`config.mk`:
```
export PLATFORM = ihp-sg13g2
export DESIGN_NAME = result_serializer
export DESIGN_NICKNAME = d
export VERILOG_FILES = /design/src/rtl/result_serializer.sv
export SDC_FILE = /design/constraint.sdc
export NUM_CORES = 1
export LEC_CHECK = 0
export ABC_AREA = 1
export BUFFER_PORTS_ARGS = -buffer_cell sg13g2_buf_2
export CAP_MARGIN = 30
export CORE_UTILIZATION = 46
export CTS_BUF_LIST = sg13g2_buf_16
export DETAILED_ROUTE_END_ITERATION = 8
export PLACE_DENSITY = 0.75
export SKIP_LAST_GASP = 1
export SLEW_MARGIN = 20
export SYNTH_ARGS = -nofsm -noshare
export SYNTH_HDL_FRONTEND = slang
export SYNTH_SLANG_ARGS = --single-unit
```
`constraint.sdc`:
```
create_clock -name clk -period 0.8 [get_ports clk]
set_input_delay 0.12 -clock clk [delete_from_list [all_inputs] [get_ports clk]]
set_output_delay 0.12 -clock clk [all_outputs]
set_load 0.1 [all_outputs]
```
`src/rtl/result_serializer.sv`:
```
// result_serializer: captures an alignment result and streams it as OUT_W-bit beats closed by an XOR checksum beat
module result_serializer #(
    parameter int SCORE_W = 16,
    parameter int POS_W   = 8,
    parameter int OUT_W   = 4
) (
    input  logic               clk,
    input  logic               rst_n,
    input  logic               res_done,
    input  logic [SCORE_W-1:0] res_score,
    input  logic [POS_W-1:0]   res_row,
    input  logic [POS_W-1:0]   res_col,
    output logic               out_valid,
    input  logic               out_ready,
    output logic [OUT_W-1:0]   out_data,
    output logic               out_last,
    output logic               busy,
    output logic               overrun
);
    localparam int FRAME_W = SCORE_W + 2 * POS_W;
    localparam int NB      = FRAME_W / OUT_W;
    localparam int CNT_W   = (NB > 1) ? $clog2(NB) : 1;

    typedef enum logic [1:0] {IDLE, SEND, CSUM} state_t;

    state_t             state, state_nx;
    logic [FRAME_W-1:0] shreg;
    logic [OUT_W-1:0]   acc;
    logic [CNT_W-1:0]   cnt;
    logic               last_data;

    assign last_data = cnt == CNT_W'(NB - 1);

    // state register; reset discards any frame in flight
    always_ff @(posedge clk or negedge rst_n) begin
        if (!rst_n) state <= IDLE;
        else        state <= state_nx;
    end

    // next state and outputs, all decoded from registers only
    always_comb begin
        state_nx  = state;
        out_valid = state != IDLE;
        out_last  = state == CSUM;
        busy      = state != IDLE;
        out_data  = state == SEND ? shreg[OUT_W-1:0] : state == CSUM ? acc : '0;
        state_nx  = (state == IDLE && res_done)               ? SEND :
                    (state == SEND && out_ready && last_data) ? CSUM :
                    (state == CSUM && out_ready)              ? IDLE : state;
    end

    // capture on accepted result, shift and fold each transferred data beat into the checksum
    always_ff @(posedge clk or negedge rst_n) begin
        if (!rst_n) begin
            shreg   <= '0;
            acc     <= '0;
            cnt     <= '0;
            overrun <= 1'b0;
        end else begin
            overrun <= res_done && state != IDLE;
            if (state == IDLE && res_done) begin
                shreg <= {res_col, res_row, res_score};
                acc   <= '0;
                cnt   <= '0;
            end else if (state == SEND && out_ready) begin
                shreg <= shreg >> OUT_W;
                acc   <= acc ^ shreg[OUT_W-1:0];
                cnt   <= cnt + 1'b1;
            end
        end
    end
endmodule
```
======== After elaboration in Yosys (flattened, before gate mapping) ========
Index checks and enable logic that the tools add are counted.
storage, ports and cells
  flip-flop bits (word level) ............. 42
  latch bits .............................. 0
  bits in writable memories ............... 0
  ROM bits ................................ 0
  bits of input ports ..................... 36
  word-level logic and storage cells ...... 30
  memories ................................ 0
operators by class
  add/subtract/negate cells ............... 1
  multipliers ............................. 0
  divide/modulo/power cells ............... 0
  magnitude comparators ................... 0
  eq/ne operators ......................... 3
  shifts and indexed selects .............. 0
  multiplexer cells ....................... 11
  bitwise gates (word level) .............. 1
  reduce and logical (&&, ||, !) cells .... 9
operators by type and width
  operator                                       number
  two-way mux 32 bit                             2
  two-way mux 4 bit                              4
  two-way mux 2 bit                              3
  two-way mux 3 bit                              2
  logical AND 1 bit                              5
  nonzero test 2 bit                             2
  bitwise XOR 4 bit                              1
  adder 3 x 1 -> 3 bit, second input constant    1
  == test 3 bit, second input constant           1
  nonzero test 3 bit                             1
  == test 2 x 1 -> 1 bit, second input constant  1
  == test 2 bit, second input constant           1
  zero test 2 bit                                1

======== Logic depth before layout (Yosys ltp) ========
Gate-level depths: netlist of run 1.
  depth in word-level cells ............... 5
  depth in mapped cells ................... 8
  gate-level depth less buffers ........... 7

======== Worst setup path after synthesis of run 1 ========
OpenSTA, ideal clock, no wires.
  path kind ............................... flip-flop to output port
  from .................................... register state[1]
  to ...................................... output out_data[0]
  data arrival time ....................... 1150 ps
  data required time ...................... 680 ps
  slack ................................... -470 ps
  cell stages (with the launch flop) ...... 3
  path buffers ............................ 0
  path through ............................ dfrbpq_1 > nand2_1 > o21ai_1
between the ends
  longest elaborated chain between the ends .. 3
  elaborated cells between the ends (all ways) .. 4
  those cells by class .................... eq/ne (2); mux (2)
ends and longest elaborated chain
  element                 RTL line  RTL
  start, declared         26        state_t state, state_nx;
  start signal, assigned  37        else state <= state_nx;
  == test 2 bit           46        out_data = state == SEND ? shreg[OUT_W-1:0] : state == CSUM ? acc : '0;
  two-way mux 4 bit       46
  two-way mux 4 bit *     46
  end, declared           15        output logic [OUT_W-1:0] out_data,
Mark *: on every way between the ends. The rest lies on a longest branch, timed or not.

======== Final worst setup path of run 1 ========
  from .................................... register state[1]
  to ...................................... register acc[3]
between the ends
  longest elaborated chain between the ends .. 3
  elaborated cells between the ends (all ways) .. 6
  those cells by class .................... eq/ne (1); mux (1); reduce/logical (4)
ends and longest elaborated chain
  element                                                                          RTL line  RTL
  == test 2 x 1 -> 1 bit / zero test 2 bit (equally long branches)                 65, 61
  logical AND 1 bit (on tied branches)                                             65, 61
  nonzero test 2 bit (no source line) / two-way mux 4 bit (equally long branches)  --
  end signal, assigned                                                             67        acc <= acc ^ shreg[OUT_W-1:0];
  end, declared                                                                    28        logic [OUT_W-1:0] acc;
Parallel ways exist; a longest one is shown, timed or not.
A chain may end at the register's enable or synchronous reset.

==> results of run 1 <==
## stage by stage
step / util / power (mW) / setup TNS, ns / std cells
final: 0.764 / 12.0 / -8.14 / 347
after global placement: 0.625 / 8.34 / -1.92 / 319
after floorplan: - / 7.01 / -4.53 / 242
after detailed placement: 0.625 / 8.45 / -2.60 / 319
after CTS: 0.739 / 11.6 / -5.31 / 340
after global routing: 0.764 / 12.5 / -10.55 / 347
## routing by layer
layer | global-route usage | routed length [microns] | up-vias
Metal4 | 0 | 162 | 0
Metal5 | 0 | 0 | -
Metal2 | 0.216 | 4870 | 877
Metal1 | - | - | 1004
Metal3 | 0.106 | 3520 | 30
## what timing repair did
item,4_1_cts,5_1_grt
endpoints found under the setup margin,48,48
resized for setup,53,34
setup buffers,8,11
hold buffers,0,0
pin swaps,11,12
## worst register-to-register path, stage delays in order, from the launching register on
cell and delay, ns:
dfrbpq_2 0.22, buf_1 0.10, buf_8 0.08, nor3_2 0.14, buf_2 0.12, buf_8 0.08, nand3_1 0.08, o21ai_1 0.06
## cells in the final DEF, fill, tap and decap left out, drive strengths merged
cell type	instances
buf	109
inv	22
xor2	5
nor2b	20
o21ai	18
nand3	10
dfrbpq	42
a21oi	21
nand2	81
nand2b	4
nor2	13
nor3	2
## kinds of logic (layout without fill, tap and decap cells)
family,Yosys count,count (layout),synth area share
xor gates and xnor gates,5,5,0.0194
DFF,42,42,0.550
AOI/OAI and AO/OA,39,39,0.0947
and+or+nand+nor,130,130,0.278
buffers and inverters,26,131,0.0578
## worst min-delay path by stage
stage,to,slack [ns],cells after the start
floorplan,acc[0],0.22,0
global placement,cnt[2],0.27,2
detailed placement,cnt[2],0.27,2
CTS,shreg[28],0.12,3
global route,shreg[31],0.13,3
finish,shreg[28],0.14,3
## final cells by class
cell class	instances	area, sq um
flip-flops and latches	42	2060
inverters	16	112
clock buffers	9	408
repair buffers	100	1640
multi-input cells	174	1710
fillers	286	1840
clock inverters	6	32.7
## flip-flops by register name, summed over array words and instances (netlist names)
name     cells
acc          4
cnt          3
overrun      1
shreg       32
state        2
## power by group through the flow
| stage | clock network [mW] | registers, mW | logic [mW] |
|---|---|---|---|
| after detailed placement | 0 | 4.61 | 3.84 |
| after global routing | 2.44 | 4.71 | 5.33 |
| final | 2.33 | 4.64 | 5.05 |
| after floorplan | 0 | 4.57 | 2.44 |
| after CTS | 2.36 | 4.63 | 4.59 |
| after global placement | 0 | 4.59 | 3.75 |
==> metrics, run 1 <==
gr ovfl total 0; worst vdd ir 23300 uV; r2r setup slk -0.21 ns; Final Max Tran Viols 0; Pint 8.47 mW; Worst Tran Pin Value 0.233 ns; Most Frequent Cell on Critical Path buf_8; Layout area overhead 59.6%; Synth cell types 18; Area after DPL 0.00487 sq mm; HPWL after DPL 5.84 mm; clk root buf buf_16; pre-CTS setup slack -0.115 ns; Tap Cells 0; CP bufs+invs 4; Worst Skew 0.00201 ns; final period utilization 1.27; max-fanout violation count 0; count leader, synth nand2_1; core area 0.00780 sq mm; Hold Startpoint res_col[4]; Core Rows 23; final hold viol count 0; P_sw 3.55 mW; first-pass GRT wire length 13.0 mm; Antenna diodes 0; Net Sw Frac 0.295; share of the synthesized area in the top cell type 0.550; total clock sinks 42; worst min-delay path class input pin to flip-flop; CP Depth 7; crit path time final 1.01 ns; CP max stage delay 0.22 ns; FF-to-FF path depth 7; Yosys warning count 1; # nets final 379; clk buf depth 2; Syn Std Cell Area 0.00374 sq mm; startpoint type of the worst setup path flip-flop; die height 125 microns; largest net degree at the start of global routing 9; Clock power frac 0.194; reg2reg start state[1]; delay-heaviest family, CP buffers and inverters; syn nets 278; DRC 0; post-route setup slack -0.214 ns; Post-Syn Instances 242; CTS buffer count 9; CP arrival 1.04 ns; status complete, but fails checks; Crit Reg-Reg Endpoint acc[3]; Post-synth top cells 79 x nand2_1, 42 x dfrbpq_1, 21 x a21oi_1; Buffers on Ports 43; IO Count 44; max-cap viol count 0; GRT Resource Usage Total 0.0770; post-route ant nets 0; most area-hungry cell type in the Yosys netlist dfrbpq_1; Die X 125 microns; PD cells 2020 mW/mm^2; top cells by area, synth dfrbpq_1 55%, nand2_1 15%, a21oi_1 5.1%, nor2b_1 4.9%, o21ai_1 4.4%; GP Congestion 0.499; Slew Limit Headroom 0.907; layout cell share with drive strength beyond 1 0.496; via density per instance 5.51; worst-skew pair later-pin latency 0.16 ns; DRT iter0 DRCs 151; critical path type flip-flop to flip-flop; DR WL/cell 24.6 microns; CTS tree done; number of synthesized register bits 42; Worst setup EP type flip-flop; die area 0.0157 sq mm; drt total wl 8.55 mm; initial antenna violation count 0; starting density of the core 0.479; critical-path cell list buf_1 > buf_8 > nor3_2 > buf_2 > buf_8 > nand3_1 > o21ai_1; failing checks setup timing; vias in the first global route 1991; fmax 986 MHz; Post-synth top flop dfrbpq_1; Leakage Power 190 nW; CP Max Fanout 6; first drt pass iteration count 4; final instance area 0.00597 sq mm; final setup fails 48; Comb pwr share 0.420; syn_area_per_cell 15.4 sq um; Critical Path Sink acc[3]; worst setup path startpoint state[1]; Critical Path RT 0.83 ns; CP max-delay cell dfrbpq_2; sequential area share after synthesis 0.550; hold_ws 0.136 ns; htree depth 3; RSZ-0062 raised after global routing true; share of power burned in registers 0.386; routed via count 1911; clock-pin slew on the worst setup and hold paths 0.02 ns
No activity file was read; power rests on OpenSTA's default activity.
==> inputs of run 2 (changes only) <==
- CORE_UTILIZATION: 46 -> 41
- PLACE_DENSITY: 0.75 -> 0.69
==> run 2 against run 1 <==
The run still ends with setup timing unresolved. Worst hold slack got worse by 0.011 ns. Cell area shrank 3.3%. Via count is 3.0% lower. Total power shrank 2.9%. Clock skew rose by 0.00099 ns. Combinational power decreased by 7.1%. Utilization shrank 9.5 points. Sequential share of layout area up 1.2 points. Count of clock-buffer cells in the layout unchanged. Final cell count is 0.58% lower. First-iteration DRC count decreased by 32%. Non-clock buffer count decreased by 2. Highest routed layer unchanged.
==> metrics, run 2 (synthesis results as in run 1) <==
die area 0.0170 sq mm (+8.7%); biggest regs shreg: 32 flops, acc: 4 flops, cnt: 3 flops; commonest non-fill, non-tap cells in the layout 44 x buf_2, 43 x nand2_2, 40 x dfrbpq_1; Comb pwr share 0.402 (-0.018); worst min-delay path class input pin to flip-flop; Tap Cells 0 (unchanged); Most Frequent Cell on Critical Path nand2_2; final hold viol count 0 (unchanged); max-cap viol count 0 (unchanged); max-fanout violation count 0 (unchanged); CTS tree done; RSZ-0062 raised after global routing true; vias in the first global route 1950 (-2.1%); CP bufs+invs 4 (unchanged); setup_tns -7.44 ns (+0.700 ns); first drt pass iteration count 4 (unchanged); final setup fails 47 (-2.1%); Worst Tran Pin Value 0.239 ns (+0.00552 ns); Antenna diodes 0 (unchanged); Clock power frac 0.202 (+0.008); startpoint type of the worst setup path flip-flop; first-pass GRT wire length 11.8 mm (-9.0%); clk root buf buf_16; clock-pin slew on the worst setup and hold paths 0.02 ns (about the same); clk buf depth 2 (unchanged); DR WL/cell 22.7 microns (-7.9%); routed wl Metal3 3.35 mm (-4.7%); worst-skew pair later-pin latency 0.16 ns (about the same); starting density of the core 0.434 (-0.0455); critical-path cell list inv_4 > nor2_2 > buf_1 > nand2_2 > nand2_2 > inv_8 > buf_16 > nand2_2 > nand2_2; final period utilization 1.24 (-0.0325); Pint 8.27 mW (-2.4%); Die X 130 microns (+4.3%); delay-heaviest family, CP simple AND/OR/NAND/NOR gates; Leakage Power 237 nW (+25%); critical path type flip-flop to flip-flop; Buffers on Ports 43 (unchanged); CP Max Fanout 8 (+2); Worst Skew 0.00299 ns (+0.000985 ns); post-route setup slack -0.188 ns (+0.0260 ns); DRC 0 (unchanged); Critical Path RT 0.84 ns (about the same); gr ovfl total 0 (unchanged); Top reg by flops shreg; crit path time final 0.988 ns (-0.0260 ns); htree depth 3 (unchanged); status complete, but fails checks; WL Metal2 4.42 mm (-9.2%); Util after Layout 0.669 (-0.0953); worst vdd ir 17200 uV (-26%); Core Rows 24 (+4.3%); CP max-delay cell dfrbpq_2; CP max stage delay 0.21 ns (about the same); Net Sw Frac 0.292 (-0.00366); Final Max Tran Viols 0 (unchanged); CTS buffer count 9 (unchanged); GP Congestion 0.511 (+2.5%); Slew Limit Headroom 0.905 (-0.00220); share of power burned in registers 0.397 (+0.011); total clock sinks 42 (unchanged); initial antenna violation count 0 (unchanged); DR WL Metal4 54 microns (-67%); post-route ant nets 0 (unchanged); P_sw 3.41 mW (-4.1%); drt total wl 7.83 mm (-8.4%); fmax 1010 MHz (+2.6%); PD cells 2020 mW/mm^2 (+0.42%); Worst setup EP type flip-flop; hold-fix buffers at CTS 0 (unchanged); DRT iter0 DRCs 103 (-32%); Layout area overhead 54.4%; via density per instance 5.37 (-2.4%); CP arrival 1.03 ns (about the same); IO Count 44 (unchanged); most common cell after layout, fill and taps aside buf_2; routed via count 1854 (-3.0%); # nets final 377 (-0.53%); layout cell share with drive strength beyond 1 0.429 (-0.0667); core area 0.00862 sq mm (+10%); HPWL after DPL 5.55 mm (-5.0%); max reg flops 32 (unchanged); GRT Resource Usage Total 0.0616 (-0.0154); largest net degree at the start of global routing 9 (unchanged); failing checks setup timing; die height 130 microns (+4.3%); Pwr Total 11.7 mW (-2.9%)
-- run 2: cell types whose count changed in the layout (fill, tap and decap cells not counted), moves of 4 or more --
cell	delta
buf_4	+4
buf_2	-7
nor2b_1	+7
buf_1	+9
buf_8	-7
nor2b_2	-7
-- run 2: cell type report --
type                            instances  area [sq um]
Timing Repair Buffer                   98          1490
Inverter                               16           120
Fill cell                             414          2850
Clock buffer                            9           408
Clock inverter                          6          32.7
Sequential cell                        42          2060
Multi-Input combinational cell        174          1660
-- run 2: final timing paths --
kind	start	endpoint	slack, ns	cells after the start
max	state[0]	shreg[2]	-0.19	9
min	res_col[4]	shreg[28]	0.13	3
max reg2reg	state[0]	shreg[2]	-0.19	9
min reg2reg	cnt[2]	cnt[2]	0.28	2
max in group asynchronous	rst_n	shreg[4]	0.29	2
min in group asynchronous	rst_n	shreg[14]	0.20	1
-- run 2: worst reg2reg max path, delay by kind of cell, from the launching register on --
kind	cells	stage delay, ns
AND/OR/NAND/NOR	5	0.35
buffers and inverters	4	0.32
flip-flops	1	0.21
-- run 2: layer usage --
| layer | vias to the layer above | share of wire | GRT usage |
|---|---|---|---|
| Metal1 | 1012 | - | - |
| Metal5 | - | 0 | 0 |
| Metal3 | 15 | 0.43 | 0.0945 |
| Metal2 | 827 | 0.56 | 0.160 |
| Metal4 | 0 | 0.0069 | 0 |
-- run 2: power groups by stage --
stage,combinational [mW],clock (mW),sequential (mW)
floorplan,2.44,0,4.57
global placement,3.57,0,4.60
detailed placement,3.62,0,4.63
CTS,4.08,2.38,4.60
global route,5.02,2.47,4.71
finish,4.69,2.35,4.63
-- run 2: repair_timing --
action / in CTS / in global routing
pin swaps: 5 / 10
setup buffers: 7 / 8
endpoints found under the setup margin: 45 / 48
gates resized for setup: 18 / 44
hold endpoints to repair: 0 / 0
-- run 2: through the flow --
stage	hold slack, ns	area [sq um]	std cells	setup slack (ns)
after floorplan	0.217	3970	242	-0.386
after global placement	0.266	4820	316	-0.0687
after detailed placement	0.275	4820	316	-0.0738
after CTS	0.117	5460	338	-0.157
after global routing	0.125	5770	345	-0.257
final	0.125	5770	345	-0.188
==> inputs of run 3 (changes only) <==
- ABC_AREA: 1 -> unset
- PLACE_DENSITY: 0.69 -> 0.68
==> run 3 against run 2 <==
Cell area shrank 1.4%. The run still ends with setup timing unresolved. Critical path type is now flip-flop to primary output. First-iteration DRC count is 25% lower. Clock skew grew 0.0013 ns. Register-to-register slack improved by 0.02 ns. Total power fell by 2.1%. Fmax is 0.99% higher. Largest cell class unchanged.
==> metrics, run 3 <==
status complete, but fails checks; failing checks setup timing; Buffers on Ports 43 (unchanged); Critical Path RT 0.68 ns (-0.16 ns); worst vdd ir 25400 uV (+48%); Comb pwr share 0.398 (-0.004); Final Max Tran Viols 0 (unchanged); Synth cell types 22 (+4); Syn Std Cell Area 0.00394 sq mm (+5.3%); Slew Limit Headroom 0.912 (+0.00769); post-synthesis compound-gate area fraction 0.113 (+0.0187); CTS tree done; Placed Cells 285 (-9.8%); count leader, synth dfrbpq_1; Pint 8.36 mW (+1.1%); via density per instance 5.64 (+5.0%); Core Rows 25 (+4.2%); max-cap viol count 0 (unchanged); clock-pin slew on the worst setup and hold paths 0.02 ns (about the same); CP Max Fanout 8 (unchanged); share of power burned in registers 0.398 (about the same); die area 0.0177 sq mm (+3.9%); final period utilization 1.22 (-0.0122); total clock sinks 42 (unchanged); commonest non-fill, non-tap cells in the layout 49 x buf_2, 40 x dfrbpq_1, 33 x inv_1; vias in the first global route 1910 (-2.1%); biggest regs shreg: 32 flops, acc: 4 flops, cnt: 3 flops; Net Sw Frac 0.269 (-0.0231); startpoint type of the worst setup path flip-flop; Yosys warning count 1 (unchanged); mux cell area share after synthesis 0.138 (+0.138); routed wl Metal3 3.29 mm (-1.9%); WL Metal2 4.20 mm (-4.9%); final setup fails 46 (-2.1%); HPWL after DPL 5.81 mm (+4.7%); IO Count 44 (unchanged); Top reg by flops shreg; max-fanout violation count 0 (unchanged); Post-Syn Instances 214 (-12%); GP Congestion 0.493 (-3.7%); starting density of the core 0.427 (-0.00611); worst-skew pair later-pin latency 0.16 ns (about the same); DRC 0 (unchanged); Pwr Total 11.4 mW (-2.1%); Worst Skew 0.00425 ns (+0.00126 ns); largest family of logic cells by synthesized area simple AND/OR/NAND/NOR gates; final instance area 0.00569 sq mm (-1.4%); DRT iter0 DRCs 77 (-25%); # nets final 343 (-9.0%); most common cell after layout, fill and taps aside buf_2; DR WL Metal4 115 microns (+110%); max reg flops 32 (unchanged); Post-synth top cells 42 x dfrbpq_1, 32 x inv_1, 30 x mux2_1; layout cell share with drive strength beyond 1 0.328 (-0.101); critical path type flip-flop to primary output; most area-hungry cell type in the Yosys netlist dfrbpq_1; first-pass GRT wire length 12.2 mm (+2.7%); Die X 133 microns (+1.9%); routed via count 1755 (-5.3%); Filler Cell Count 465 (+12%); P_sw 3.07 mW (-9.9%); first drt pass iteration count 4 (unchanged); Worst Tran Pin Value 0.220 ns (-0.0193 ns); Leakage Power 276 nW (+16%); crit path time final 0.979 ns (-0.00973 ns); Tap Cells 0 (unchanged); gr ovfl total 0 (unchanged); Clock power frac 0.204 (+0.002); htree depth 3 (unchanged); die height 133 microns (+1.9%); CTS buffer count 9 (unchanged); top cells by area, synth dfrbpq_1 52%, mux2_1 14%, a221oi_1 4.8%, or3_1 4.5%, inv_1 4.4%; initial antenna violation count 0 (unchanged); post-route ant nets 0 (unchanged); sequential area share after synthesis 0.523 (-0.0276); Antenna diodes 0 (unchanged); Post-synth top flop dfrbpq_1; final hold viol count 0 (unchanged); syn_area_per_cell 18.4 sq um (+19%); simple-gate share of the synthesized area 0.148 (-0.130); Worst setup EP type primary output; core area 0.00921 sq mm (+6.8%); Layout area overhead 44.6%; RSZ-0062 raised after global routing true; share of the synthesized area in the top cell type 0.523 (-0.0276); fmax 1020 MHz (+0.99%); drt total wl 7.61 mm (-2.8%); Final Non-Filler Cells 311 (-9.9%); syn nets 250 (-10%); clk buf depth 2 (unchanged); post-route setup slack -0.179 ns (+0.00973 ns); post-synthesis xor/xnor area fraction 0 (-0.0194); Area after DPL 0.00497 sq mm (+3.1%); hold_ws 0.143 ns (+0.0173 ns); clk root buf buf_16; PD cells 2010 mW/mm^2 (-0.78%); largest net degree at the start of global routing 9 (unchanged); number of synthesized register bits 42 (unchanged); CP arrival 0.86 ns (-0.17 ns); GRT Resource Usage Total 0.0609 (-0.000752); DR WL/cell 24.5 microns (+7.8%); worst min-delay path class input pin to flip-flop
## run 3: cell count changes after synthesis, sizes merged, moves of 6 or more
cell    change
o21ai      -10
and3       +13
inv        +16
a22oi       +7
nand3       -9
nor2b      -15
a21oi      -16
or3        +14
a221oi     +13
buf         +6
mux2       +30
nand2      -77
## run 3: cell type report
cell class              instances  area [sq um]  share of cell area
flip-flops and latches         42          2060               0.362
inverters                      32           209              0.0367
clock inverters                 6          32.7             0.00574
multi-input cells             124          1600               0.282
repair buffers                 98          1380               0.242
clock buffers                   9           408              0.0717
## run 3: through the flow
step           TNS (ns)  setup WS [ns]  utilization
2_1_floorplan     -3.17         -0.320            -
3_3_place_gp      -3.65         -0.136        0.540
3_5_place_dp      -4.13         -0.149        0.540
4_1_cts           -5.83         -0.174        0.600
5_1_grt           -8.86         -0.230        0.618
6_report          -6.55         -0.179        0.618
## run 3: worst paths after layout
| check | depth (start not counted) | end | slack (ns) | startpoint |
|---|---|---|---|---|
| setup reg to reg | 6 | shreg[16] | -0.17 | state[1] |
| hold / removal | 3 | shreg[10] | 0.14 | res_score[10] |
| setup / recovery | 6 | out_valid | -0.18 | state[1] |
| min in group asynchronous | 1 | shreg[27] | 0.21 | rst_n |
| hold reg to reg | 2 | shreg[11] | 0.31 | shreg[11] |
| max in group asynchronous | 2 | cnt[1] | 0.38 | rst_n |
## run 3: per-layer routing
layer	part of all wire	GRT usage	up-vias
Metal5	0	0	-
Metal4	0.015	0.00133	0
Metal3	0.43	0.0962	18
Metal2	0.55	0.153	770
Metal1	-	-	967
## run 3: kinds of logic (layout without fill, tap and decap cells)
logic type             count (synthesis)  count (layout)
multiplexers                          30              30
flip-flops                            42              42
AND/OR/NAND/NOR                       56              56
buffers and inverters                 48             145
AO/OA/AOI/OAI                         38              38
## run 3: power groups by stage
stage | logic (mW) | clock network [mW] | registers [mW]
after floorplan | 2.63 | 0 | 4.50
after detailed placement | 4.05 | 0 | 4.57
after global placement | 3.97 | 0 | 4.55
final | 4.55 | 2.33 | 4.54
after global routing | 4.89 | 2.44 | 4.63
after CTS | 4.27 | 2.37 | 4.56
## run 3: timing repair
item                                    4_1_cts  5_1_grt
endpoints found under the setup margin       45       47
resized for setup                            11       16
cloned                                        0        0
pin swaps                                    10       13
setup buffers                                 6        5
hold buffers                                  0        0
## run 3: critical path, cell delays in order (launching register included)
cell      delay [ns]
dfrbpq_2        0.19
buf_2           0.09
nor2_2          0.11
buf_8           0.12
buf_16          0.08
inv_8           0.03
buf_16          0.08
